$ cat src/rtl/alarm_set_controller_if.sv
// Key/time inputs and alarm-edit outputs of the alarm set controller.
interface alarm_set_controller_if;
    logic       left_key;
    logic       right_key;
    logic       up_key;
    logic       alarm_en;
    logic       sec_tick;
    logic [5:0] cur_sec;
    logic [5:0] cur_min;
    logic [4:0] cur_hour;
    logic [1:0] state;
    logic       upsec;
    logic       upmin;
    logic       uphour;
    logic [5:0] alarm_sec;
    logic [5:0] alarm_min;
    logic [4:0] alarm_hour;
    logic       ringing;

    modport master (
        output left_key, right_key, up_key, alarm_en, sec_tick,
        output cur_sec, cur_min, cur_hour,
        input  state, upsec, upmin, uphour,
        input  alarm_sec, alarm_min, alarm_hour, ringing
    );

    modport slave (
        input  left_key, right_key, up_key, alarm_en, sec_tick,
        input  cur_sec, cur_min, cur_hour,
        output state, upsec, upmin, uphour,
        output alarm_sec, alarm_min, alarm_hour, ringing
    );
endinterface

$ cat src/rtl/alarm_set_controller.sv
// Alarm-time editor with key edge detect, up auto-repeat,
// and a ring/dismiss/timeout sequencer.
module alarm_set_controller #(
    parameter int RING_CYCLES   = 500_000_000,
    parameter int HOLD_CYCLES   = 50_000_000,
    parameter int REPEAT_CYCLES = 10_000_000,
    parameter int CNT_W         = 30
) (
    input  logic clk,
    input  logic reset,
    alarm_set_controller_if.slave bus
);
    typedef enum logic {IDLE, RING} ring_state_t;

    ring_state_t fsm;
    logic        left_q, right_q, up_q;
    logic [1:0]  state_r;
    logic        upsec_r, upmin_r, uphour_r;
    logic [5:0]  asec_r, amin_r;
    logic [4:0]  ahour_r;
    logic        ringing_r;
    logic [CNT_W-1:0] hold_cnt, ring_cnt;
    logic        hold_act, rep;

    logic e_l, e_r, e_u, any_edge;
    logic [CNT_W-1:0] thr;
    logic fire, inc, match;

    assign e_l      = bus.left_key & ~left_q;
    assign e_r      = bus.right_key & ~right_q;
    assign e_u      = bus.up_key & ~up_q;
    assign any_edge = e_l | e_r | e_u;

    // hold_act is only armed by a fresh up edge while idle, so a key
    // held through reset or a dismiss never auto-repeats
    assign thr   = rep ? CNT_W'(REPEAT_CYCLES) : CNT_W'(HOLD_CYCLES);
    assign fire  = hold_act & bus.up_key & ~e_u & (hold_cnt == thr);
    assign inc   = e_u | fire;
    assign match = bus.sec_tick & bus.alarm_en &
                   (bus.cur_sec == asec_r) &
                   (bus.cur_min == amin_r) &
                   (bus.cur_hour == ahour_r);

    always_ff @(posedge clk) begin
        if (reset) begin
            fsm       <= IDLE;
            left_q    <= 1'b1;
            right_q   <= 1'b1;
            up_q      <= 1'b1;
            state_r   <= 2'd0;
            upsec_r   <= 1'b0;
            upmin_r   <= 1'b0;
            uphour_r  <= 1'b0;
            asec_r    <= 6'd0;
            amin_r    <= 6'd0;
            ahour_r   <= 5'd0;
            ringing_r <= 1'b0;
            hold_cnt  <= '0;
            ring_cnt  <= '0;
            hold_act  <= 1'b0;
            rep       <= 1'b0;
        end else begin
            left_q   <= bus.left_key;
            right_q  <= bus.right_key;
            up_q     <= bus.up_key;
            upsec_r  <= 1'b0;
            upmin_r  <= 1'b0;
            uphour_r <= 1'b0;
            unique case (fsm)
                IDLE: begin
                    if (e_u) begin
                        hold_act <= 1'b1;
                        rep      <= 1'b0;
                        hold_cnt <= CNT_W'(1);
                    end else if (!bus.up_key) begin
                        hold_act <= 1'b0;
                        rep      <= 1'b0;
                        hold_cnt <= '0;
                    end else if (hold_act) begin
                        if (fire) begin
                            rep      <= 1'b1;
                            hold_cnt <= CNT_W'(1);
                        end else begin
                            hold_cnt <= hold_cnt + CNT_W'(1);
                        end
                    end
                    if (inc) begin
                        unique case (state_r)
                            2'd0: begin
                                upsec_r <= 1'b1;
                                asec_r  <= (asec_r == 6'd59) ? 6'd0 : asec_r + 6'd1;
                            end
                            2'd1: begin
                                upmin_r <= 1'b1;
                                amin_r  <= (amin_r == 6'd59) ? 6'd0 : amin_r + 6'd1;
                            end
                            default: begin
                                uphour_r <= 1'b1;
                                ahour_r  <= (ahour_r == 5'd23) ? 5'd0 : ahour_r + 5'd1;
                            end
                        endcase
                    end
                    if (e_l && !e_r && state_r != 2'd2)
                        state_r <= state_r + 2'd1;
                    else if (e_r && !e_l && state_r != 2'd0)
                        state_r <= state_r - 2'd1;
                    if (match) begin
                        fsm       <= RING;
                        ringing_r <= 1'b1;
                        ring_cnt  <= '0;
                    end
                end
                RING: begin
                    hold_act <= 1'b0;
                    rep      <= 1'b0;
                    hold_cnt <= '0;
                    ring_cnt <= ring_cnt + CNT_W'(1);
                    if (any_edge || !bus.alarm_en ||
                        ring_cnt == CNT_W'(RING_CYCLES - 1)) begin
                        fsm       <= IDLE;
                        ringing_r <= 1'b0;
                    end
                end
                default: fsm <= IDLE;
            endcase
        end
    end

    assign bus.state      = state_r;
    assign bus.upsec      = upsec_r;
    assign bus.upmin      = upmin_r;
    assign bus.uphour     = uphour_r;
    assign bus.alarm_sec  = asec_r;
    assign bus.alarm_min  = amin_r;
    assign bus.alarm_hour = ahour_r;
    assign bus.ringing    = ringing_r;
endmodule
$ cat src/flat_wrapper.sv
// flat-port wrapper written by rule: the top's interface ports become plain ports
module alarm_set_controller_flat 
#(
    parameter int RING_CYCLES   = 500_000_000,
    parameter int HOLD_CYCLES   = 50_000_000,
    parameter int REPEAT_CYCLES = 10_000_000,
    parameter int CNT_W         = 30
)
  (clk, reset, bus_left_key, bus_right_key, bus_up_key, bus_alarm_en, bus_sec_tick, bus_cur_sec, bus_cur_min, bus_cur_hour, bus_state, bus_upsec, bus_upmin, bus_uphour, bus_alarm_sec, bus_alarm_min, bus_alarm_hour, bus_ringing);
  alarm_set_controller_if bus_i ();
  input  logic clk;
  input  logic reset;
  input wire logic [$bits(bus_i.left_key)-1:0] bus_left_key;
  input wire logic [$bits(bus_i.right_key)-1:0] bus_right_key;
  input wire logic [$bits(bus_i.up_key)-1:0] bus_up_key;
  input wire logic [$bits(bus_i.alarm_en)-1:0] bus_alarm_en;
  input wire logic [$bits(bus_i.sec_tick)-1:0] bus_sec_tick;
  input wire logic [$bits(bus_i.cur_sec)-1:0] bus_cur_sec;
  input wire logic [$bits(bus_i.cur_min)-1:0] bus_cur_min;
  input wire logic [$bits(bus_i.cur_hour)-1:0] bus_cur_hour;
  output wire logic [$bits(bus_i.state)-1:0] bus_state;
  output wire logic [$bits(bus_i.upsec)-1:0] bus_upsec;
  output wire logic [$bits(bus_i.upmin)-1:0] bus_upmin;
  output wire logic [$bits(bus_i.uphour)-1:0] bus_uphour;
  output wire logic [$bits(bus_i.alarm_sec)-1:0] bus_alarm_sec;
  output wire logic [$bits(bus_i.alarm_min)-1:0] bus_alarm_min;
  output wire logic [$bits(bus_i.alarm_hour)-1:0] bus_alarm_hour;
  output wire logic [$bits(bus_i.ringing)-1:0] bus_ringing;
  assign bus_i.left_key = bus_left_key;
  assign bus_i.right_key = bus_right_key;
  assign bus_i.up_key = bus_up_key;
  assign bus_i.alarm_en = bus_alarm_en;
  assign bus_i.sec_tick = bus_sec_tick;
  assign bus_i.cur_sec = bus_cur_sec;
  assign bus_i.cur_min = bus_cur_min;
  assign bus_i.cur_hour = bus_cur_hour;
  assign bus_state = bus_i.state;
  assign bus_upsec = bus_i.upsec;
  assign bus_upmin = bus_i.upmin;
  assign bus_uphour = bus_i.uphour;
  assign bus_alarm_sec = bus_i.alarm_sec;
  assign bus_alarm_min = bus_i.alarm_min;
  assign bus_alarm_hour = bus_i.alarm_hour;
  assign bus_ringing = bus_i.ringing;
  alarm_set_controller #(.RING_CYCLES(RING_CYCLES), .HOLD_CYCLES(HOLD_CYCLES), .REPEAT_CYCLES(REPEAT_CYCLES), .CNT_W(CNT_W)) u_core (.clk(clk), .reset(reset), .bus(bus_i));
endmodule
$ cat config.mk
export PLATFORM = ihp-sg13g2
export DESIGN_NAME = alarm_set_controller_flat
export DESIGN_NICKNAME = d
export VERILOG_FILES = /design/src/rtl/alarm_set_controller_if.sv /design/src/rtl/alarm_set_controller.sv /design/src/flat_wrapper.sv
export SDC_FILE = /design/constraint.sdc
export NUM_CORES = 1
export LEC_CHECK = 0
export BUFFER_PORTS_ARGS = -buffer_cell sg13g2_buf_2
export CORE_ASPECT_RATIO = 0.9
export CORE_MARGIN = 35
export CORE_UTILIZATION = 55
export CTS_BUF_LIST = sg13g2_buf_8
export DETAILED_ROUTE_END_ITERATION = 10
export GPL_TIMING_DRIVEN = 0
export PLACE_DENSITY = 0.76
export SETUP_SLACK_MARGIN = 0.15
export SLEW_MARGIN = 20
export SYNTH_ARGS = -nofsm -noshare
export SYNTH_HDL_FRONTEND = slang
export SYNTH_SLANG_ARGS = --single-unit
$ cat constraint.sdc
create_clock -name clk -period 1.5 [get_ports clk]
set_input_delay 0 -clock clk [delete_from_list [all_inputs] [get_ports clk]]
set_output_delay 0 -clock clk [all_outputs]
set_load 0.005 [all_outputs]
==> out/qor.csv, run 1 <==
metric;value;unit
syn-cell-area;9260;um2
metal4_usage;0;
rsz0062_at_grt;yes;
die_h;193;um
synth_warnings;1;
leakage;329;nW
synth_area_leaders;dfrbpq_1 47%, nand4_1 5.4%, nor2_1 5.0%;
drc;0;
diodes;0;
n_fill_cell;721;
gp_routability_congestion;0.544;
status;complete, but fails checks;
cts_max_path_buffers;2;
worst_pin_slew;0.279;ns
final_common_cell;tiehi;
cp.arrival;1.56;ns
cts_tree;built;
synth_cell_types;34;
finalCritPeriodShare;0.966;
syn_area_per_cell;16.0;um2
crit_fanout;4;
first_pass_iters;4;
initial_core_util;0.580;
die_area;39900;um2
insertion_delay;0.23;ns
critPathLaunchType;flip-flop;
use_metal2;0.156;
grt_util_all_layers;0.0647;
netlist_instances;577;
clkSinkCount;89;
cts-htree-levels;4;
setup_viol;0;
drive_above_1_share;0.195;
ant_nets;0;
critPathKind;reg -> reg;
synth_top_area_cell;dfrbpq_1;
fanout_violations;1;
finalCriticalPeriod;1.45;ns
io_buffers;45;
gr-total-overflow;0;
p_total;0.00490;W
numCtsBuffers;17;
maxSlewHeadroom;0.889;
dp_hpwl;14.3;mm
cap_viol_max_count;0;
wl;19.5;mm
yosysSeqAreaShare;0.471;
cp_data_required_time;1.61;ns
grt_max_degree;17;
finalHoldViolations;0;
holdCritPathClass;in -> reg;
coreArea;16000;um2
grt_pass1_wl;30.1;mm
io_pins;47;
failed_checks;fanout limit;
vdd_drop_max;6230;uV
vias_per_cell;5.89;
clkTransAtPathRegs;0.03;ns
fin_nets;820;
synth_top_area_frac;0.471;
die_w;207;um
ys_seq_elements;89;
maxSlewViolCount;0;
hold_ws;0.0984;ns
use_metal3;0.107;
ctsRootBufferMaster;buf_8;
skew;0.00806;ns
power_density;413;nW/um2
rows;31;
initialDrtViolationCount;280;
area_growth;28.1;%
routed-via-count;4714;
fin_util;0.743;
grt_pass1_vias;4606;
tapCellCount;0;
routedWlPerCell;24.4;um
grt_antenna_before_repair;0;
end_kind;flip-flop;
fmax;690;MHz
top_usage_layer;Metal2;
final_cell_mix;89 x tiehi, 75 x dfrbpq_1, 64 x buf_2;
final timing paths:
check	from	end	slack, ns	cells after the start
worst max-delay path	u_core.hold_cnt[14]	u_core.bus.alarm_sec[1]	0.05	10
worst min-delay path	reset	u_core.hold_cnt[25]	0.1	4
worst max register to register	u_core.hold_cnt[14]	u_core.bus.alarm_sec[1]	0.05	10
worst min register to register	u_core.up_q	u_core.hold_cnt[0]	0.31	1
routing by layer:
layer   wire length (um)  share of wire
Metal3              8710           0.45
Metal4               816          0.042
Metal5                64         0.0033
Metal2              9920           0.51
synthesized netlist by cell type:
cell type and n:
nor4_1 7, or2_1 18, nand2_1 36, a22oi_1 1, nand4_1 46, nand3b_1 6, nor2_2 1, buf_2 11
a221oi_1 2, and3_1 15, tiehi 1, nand3_1 29, buf_4 2, a21o_1 9, mux2_1 4, a21oi_1 29
nand2b_1 6, and4_1 10, buf_8 5, nor2_1 64, nor4_2 2, or3_1 4, nor3_2 3, xor2_1 25
o21ai_1 43, a21oi_2 1, nor2b_1 10, buf_1 19, dfrbpq_1 89, inv_1 20, or4_1 4, xnor2_1 26
and2_1 19, nor3_1 10
power by group:
group / switching (W) / internal [W]
sequential: 0.00000474 / 0.00322
combinational: 0.000122 / 0.0000953
clock: 0.000616 / 0.000839
total: 0.000742 / 0.00415
stage by stage:
stage	worst slack, ns	std cells	area (um2)	setup TNS, ns
after floorplan	0.189	665	9900	0
after global placement	0.00601	710	10300	0
after detailed placement	-0.155	727	10400	-2.16
after CTS	0.126	778	11500	0
after global routing	-0.0185	801	11900	-0.0194
final	0.0511	801	11900	0
cell families (layout without fill, tap and decap cells):
logic type	count (synthesis)	count (layout)	synth area share
simple gates	290	290	0.298
flops	89	89	0.471
compound gates	85	85	0.0888
buf+inv	57	193	0.0533
xor+xnor	51	51	0.0800
mux	4	4	0.00784
other cells	1	89	0.000784
critical path: stages, from the launching register on:
cell	delay, ns
dfrbpq_2	0.19
buf_8	0.07
and2_1	0.09
buf_2	0.08
nand4_1	0.14
a21oi_2	0.14
a21o_1	0.15
buf_8	0.09
buf_2	0.07
and3_1	0.14
mux2_1	0.17
sequential cells by signal, indices dropped and copies added, names as in the netlist, 2 cells and up:
register	flops
u_core.bus.alarm_hour	5
u_core.bus.alarm_min	6
u_core.bus.alarm_sec	6
u_core.bus.state	2
u_core.hold_cnt	30
u_core.ring_cnt	30
area by class of cell:
type	count	area [um2]	area share
clock buffer	17	401	0.0338
tie	89	646	0.0545
inverter	20	109	0.00918
clock inverter	7	38.1	0.00321
sequential	89	4390	0.370
timing repair buffer	112	1240	0.104
buffer	37	512	0.0431
multi-input combinational	430	4530	0.382
timing repair:
action                                  4_1_cts  5_1_grt
hold buffers                                  3        0
setup buffers                                24       23
hold endpoints to repair                      4        0
pin swaps                                    36       39
endpoints found under the setup margin       75       69
resized for setup                            59       33
Power figures use the tool's default switching activity.
==> run 2: changes to the inputs <==
Settings changed: CORE_MARGIN 35 to 18.
==> out/qor.csv, run 2 (synthesis gave the netlist of run 1 again) <==
metric;value;unit;change
status;complete, but fails checks;;
failed_checks;fanout limit;;
routed-via-count;4708;;-0.13%
critPathKind;reg -> reg;;
top_usage_layer;Metal2;;
cp_data_required_time;1.60;ns;about the same
maxSlewHeadroom;0.832;;-0.0569
vdd_drop_max;7560;uV;+21%
finalCritPeriodShare;0.942;;-0.0236
skew;0.00540;ns;-0.00265 ns
metal4_usage;0.000797;;+0.000797
routedWlPerCell;23.4;um;-4.1%
finalCriticalPeriod;1.41;ns;-0.0354 ns
crit_fanout;8;;+4
grt_max_degree;17;;unchanged
maxSlewViolCount;0;;unchanged
use_metal2;0.237;;+0.0808
sw_frac_of_total;0.154;;+0.00241
final_common_cell;tiehi;;
cap_viol_max_count;0;;unchanged
p_seq_frac;0.656;;-0.002
ff2ff_path_depth;9;;-1
fmax;707;MHz;+2.5%
gp_routability_congestion;0.547;;+0.50%
insertion_delay;0.23;ns;about the same
p_comb_frac;0.044;;about the same
ctsRootBufferMaster;buf_8;;
area_growth;27.9;%;
tapCellCount;0;;unchanged
holdPathEnd;u_core.hold_cnt[25];;
rows;32;;+3.2%
grt_util_all_layers;0.0936;;+0.0289
regToRegSetupSlack;0.09;ns;+0.04 ns
first_pass_iters;5;;+1
use_metal3;0.145;;+0.0374
setup_tns;0;ns;unchanged
initialDrtViolationCount;317;;+13%
biggestRegsByFlops;u_core.hold_cnt (30), u_core.ring_cnt (30);;
final_cell_mix;89 x tiehi, 62 x nor2_1, 61 x dfrbpq_1;;
die_area;27500;um2;-31%
drive_above_1_share;0.199;;+0.00449
dp_hpwl;13.5;mm;-5.6%
cts-htree-levels;4;;unchanged
hp-start;reset;;
setup_viol;0;;unchanged
cts_tree;built;;
fin_cells;798;;-0.37%
n_fill_cell;766;;+6.2%
ant_nets;0;;unchanged
power.share.clock;0.300;;+0.003
io_buffers;45;;unchanged
internal_power;0.00416;W;about the same
gr-total-overflow;0;;unchanged
leakage;363;nW;+11%
vias_per_cell;5.90;;+0.25%
initial_core_util;0.561;;-0.0181
cts_max_path_buffers;2;;unchanged
clkSinkCount;89;;unchanged
power_density;415;nW/um2;+0.55%
wl;18.6;mm;-4.4%
reg2reg_from;u_core.hold_cnt[3];;
coreArea;16500;um2;+3.2%
worst_pin_slew;0.422;ns;+0.143 ns
holdPathStages;4;;unchanged
drc;0;;unchanged
die_w;173;um;-16%
cp.arrival;1.52;ns;-0.04 ns
clkTransAtPathRegs;0.03;ns;about the same
end_kind;flip-flop;;
diodes;0;;unchanged
grt_pass1_wl;30.2;mm;+0.27%
p_total;0.00491;W;+0.35%
grt_pass1_vias;4733;;+2.8%
setup.worst_path.start;u_core.hold_cnt[3];;
die_h;159;um;-18%
grt_antenna_before_repair;0;;unchanged
finalHoldViolations;0;;unchanged
critPathLaunchType;flip-flop;;
rsz0062_at_grt;yes;;
holdCritPathClass;in -> reg;;
numCtsBuffers;17;;unchanged
rr_endpoint;u_core.bus.alarm_hour[2];;
p_sw;0.000757;W;+1.9%
place_inst;727;;unchanged
fanout_violations;1;;unchanged
io_pins;47;;unchanged
fin_nets;817;;-0.37%
-- run 2: timing repair --
item	in CTS	in global routing
pin swaps	42	38
hold endpoints to repair	4	0
gates resized for setup	54	45
hold buffers	4	0
endpoints found under the setup margin	76	65
setup buffers	23	20
-- run 2: how the worst max path moves through the flow --
stage                                     to  slack [ns]  depth (start not counted)
global route        u_core.bus.alarm_hour[4]      -0.007                          8
finish              u_core.bus.alarm_hour[2]        0.09                          9
CTS                  u_core.bus.alarm_sec[4]        0.10                          9
detailed placement   u_core.bus.alarm_sec[4]       -0.19                          9
global placement         u_core.ring_cnt[16]      -0.002                          9
floorplan                u_core.hold_cnt[29]        0.19                          8
-- run 2: final cells by class --
| cell class | count | area, um2 | share of cell area |
|---|---|---|---|
| flip-flops and latches | 89 | 4410 | 0.373 |
| plain buffers | 37 | 555 | 0.0469 |
| tie cells | 89 | 646 | 0.0546 |
| clock inverters | 7 | 38.1 | 0.00322 |
| repair buffers | 109 | 1180 | 0.0996 |
| multi-input cells | 430 | 4500 | 0.380 |
| clock buffers | 17 | 401 | 0.0339 |
| inverters | 20 | 109 | 0.00920 |
-- run 2: per-layer routing --
metal	wire length (um)	part of all wire
Metal5	46	0.0025
Metal3	7930	0.43
Metal2	9810	0.53
Metal4	850	0.046
-- run 2: through the flow --
step | util | setup slack [ns] | cell area (um2) | hold WS [ns]
final | 0.718 | 0.0865 | 11800 | 0.0770
after global routing | 0.718 | -0.00710 | 11800 | 0.113
after CTS | 0.692 | 0.103 | 11400 | 0.0827
after detailed placement | 0.632 | -0.187 | 10400 | 0.185
after global placement | 0.625 | -0.00154 | 10300 | 0.183
after floorplan | - | 0.189 | 9900 | 0.0938
-- run 2: power by group through the flow --
stage               clock, W  combinational [W]  sequential (W)
finish               0.00147           0.000214         0.00322
global route         0.00159           0.000236         0.00322
CTS                  0.00149           0.000193         0.00322
detailed placement         0           0.000165         0.00325
global placement           0           0.000153         0.00325
floorplan                  0           0.000102         0.00325
-- run 2: worst max-delay path, stage by stage (launching register included) --
cell and delay (ns):
dfrbpq_2 0.20, nor4_2 0.15, nand4_1 0.14, nor3_2 0.20, buf_2 0.13, a21oi_2 0.08, buf_8 0.10, buf_16 0.08
or3_1 0.15, a21oi_1 0.06
==> run 3: changes to the inputs <==
Settings changed: SETUP_SLACK_MARGIN 0.15 to default.
==> out/qor.csv, run 3 (synthesis gave the netlist of run 1 again) <==
metric;value;unit;change
hold_ws;0.0789;ns;+0.00180 ns
grt_max_degree;17;;unchanged
cap_viol_max_count;0;;unchanged
fin_nets;793;;-2.9%
initial_core_util;0.561;;unchanged
die_area;27500;um2;unchanged
crit_buf_inv;2;;-1
cts-htree-levels;4;;unchanged
fmax;672;MHz;-5.1%
io_buffers;45;;unchanged
area_growth;21.6;%;
rsz0062_at_grt;yes;;
maxSlewViolCount;0;;unchanged
maxSlewHeadroom;0.830;;-0.00200
die_h;159;um;unchanged
grt_antenna_before_repair;0;;unchanged
worst_pin_slew;0.427;ns;+0.00502 ns
vdd_drop_max;7710;uV;+2.0%
cts_max_path_buffers;2;;unchanged
initialDrtViolationCount;303;;-4.4%
critical_path.slowest_cell;nor4_2;;
vias_per_cell;5.87;;-0.47%
first_pass_iters;4;;-1
ctsRootBufferMaster;buf_8;;
tapCellCount;0;;unchanged
crit_chain;buf_8 -> nand4_1 -> nor4_2 -> and4_1 -> buf_8 -> nand4_1 -> xor2_1 -> nor2_2;;
status;complete, but fails checks;;
final_common_cell;tiehi;;
drive_above_1_share;0.145;;-0.0545
failed_checks;fanout limit;;
insertion_delay;0.23;ns;about the same
cts_tree;built;;
critical-path-top-delay-family;simple AND/OR/NAND/NOR gates;;
power_density;434;nW/um2;+4.5%
drc;0;;unchanged
multi_input_area;4430;um2;-1.4%
regArea;4370;um2;-0.82%
skew;0.00623;ns;+0.000822 ns
holdCritPathClass;in -> reg;;
dp_hpwl;13.5;mm;unchanged
ant_nets;0;;unchanged
fanout_violations;1;;unchanged
gr-total-overflow;0;;unchanged
finalHoldViolations;0;;unchanged
finalCritPeriodShare;0.993;;+0.0502
p_total;0.00488;W;-0.57%
io_pins;47;;unchanged
final_area;11300;um2;-4.9%
end_kind;flip-flop;;
setup_viol;0;;unchanged
rows;32;;unchanged
gp_routability_congestion;0.547;;unchanged
cp_data_required_time;1.61;ns;about the same
grt_util_all_layers;0.0909;;-0.00269
critPathLaunchType;flip-flop;;
critPathKind;reg -> reg;;
setup_tns;0;ns;unchanged
n_fill_cell;831;;+8.5%
max_stage_delay;0.24;ns;+0.04 ns
finalCriticalPeriod;1.49;ns;+0.0753 ns
biggestRegsByFlops;u_core.hold_cnt (30), u_core.ring_cnt (30);;
clkSinkCount;89;;unchanged
routedWlPerCell;23.2;um;-0.62%
place_area;10400;um2;unchanged
crit_fanout;6;;-2
coreArea;16500;um2;unchanged
leakage;378;nW;+4.0%
numCtsBuffers;17;;unchanged
final_cell_mix;89 x tiehi, 81 x dfrbpq_1, 63 x nor2_1;;
clkTransAtPathRegs;0.03;ns;about the same
wl;18.0;mm;-3.6%
cp.arrival;1.60;ns;+0.08 ns
diodes;0;;unchanged
die_w;173;um;unchanged
routed-via-count;4545;;-3.5%
grt_pass1_vias;4639;;-2.0%
grt_pass1_wl;29.3;mm;-3.0%
run 3: cell types whose count changed in the layout (fill, tap and decap cells not counted), sizes merged:
cell,previous run,this run
dlygate4sd3,4,3
buf,159,136
run 3: where the power goes:
part | internal (W) | switching (W)
sequential | 0.00322 | 0.00000455
clock | 0.000840 | 0.000634
combinational | 0.0000758 | 0.000113
run 3: final timing paths:
path | cells past startpoint | endpoint | slack (ns) | from
setup / recovery | 8 | u_core.hold_cnt[29] | 0.01 | u_core.hold_cnt[0]
hold reg to reg | 1 | u_core.hold_cnt[0] | 0.30 | u_core.up_q
hold / removal | 4 | u_core.hold_cnt[25] | 0.08 | reset
setup reg to reg | 8 | u_core.hold_cnt[29] | 0.01 | u_core.hold_cnt[0]
run 3: layer usage:
| metal | global-route usage | wire length [um] | up-vias |
|---|---|---|---|
| Metal1 | - | - | 2374 |
| Metal4 | 0.00335 | 638 | 2 |
| Metal2 | 0.227 | 9560 | 2043 |
| Metal3 | 0.141 | 7740 | 126 |
| Metal5 | 0 | 29 | - |
run 3: cell type report:
cell class | count | area share
Clock buffer | 17 | 0.0356
Buffer | 36 | 0.0356
Sequential cell | 89 | 0.389
Clock inverter | 7 | 0.00338
Timing Repair Buffer | 86 | 0.0759
Multi-Input combinational cell | 430 | 0.394
Inverter | 20 | 0.00967
Tie cell | 89 | 0.0574
run 3: what timing repair did:
action	4_1_cts	5_1_grt
hold endpoints to repair	4	0
endpoints found under the setup margin	30	41
cloned	0	0
pin swaps	6	19
resized for setup	13	25
hold buffers	3	0
setup buffers	3	18
run 3: metrics by stage:
step / utilization / setup WS (ns) / cells
5_1_grt: 0.683 / -0.0574 / 774
3_5_place_dp: 0.632 / -0.187 / 727
4_1_cts: 0.667 / 0.00266 / 757
6_report: 0.683 / 0.0112 / 774
3_3_place_gp: 0.625 / -0.00154 / 710
2_1_floorplan: - / 0.189 / 665
run 3: worst min-delay path, cell delays in order:
cell and delay [ns]:
buf_1 0.08, nor2_1 0.10, nand2_1 0.06, o21ai_1 0.04
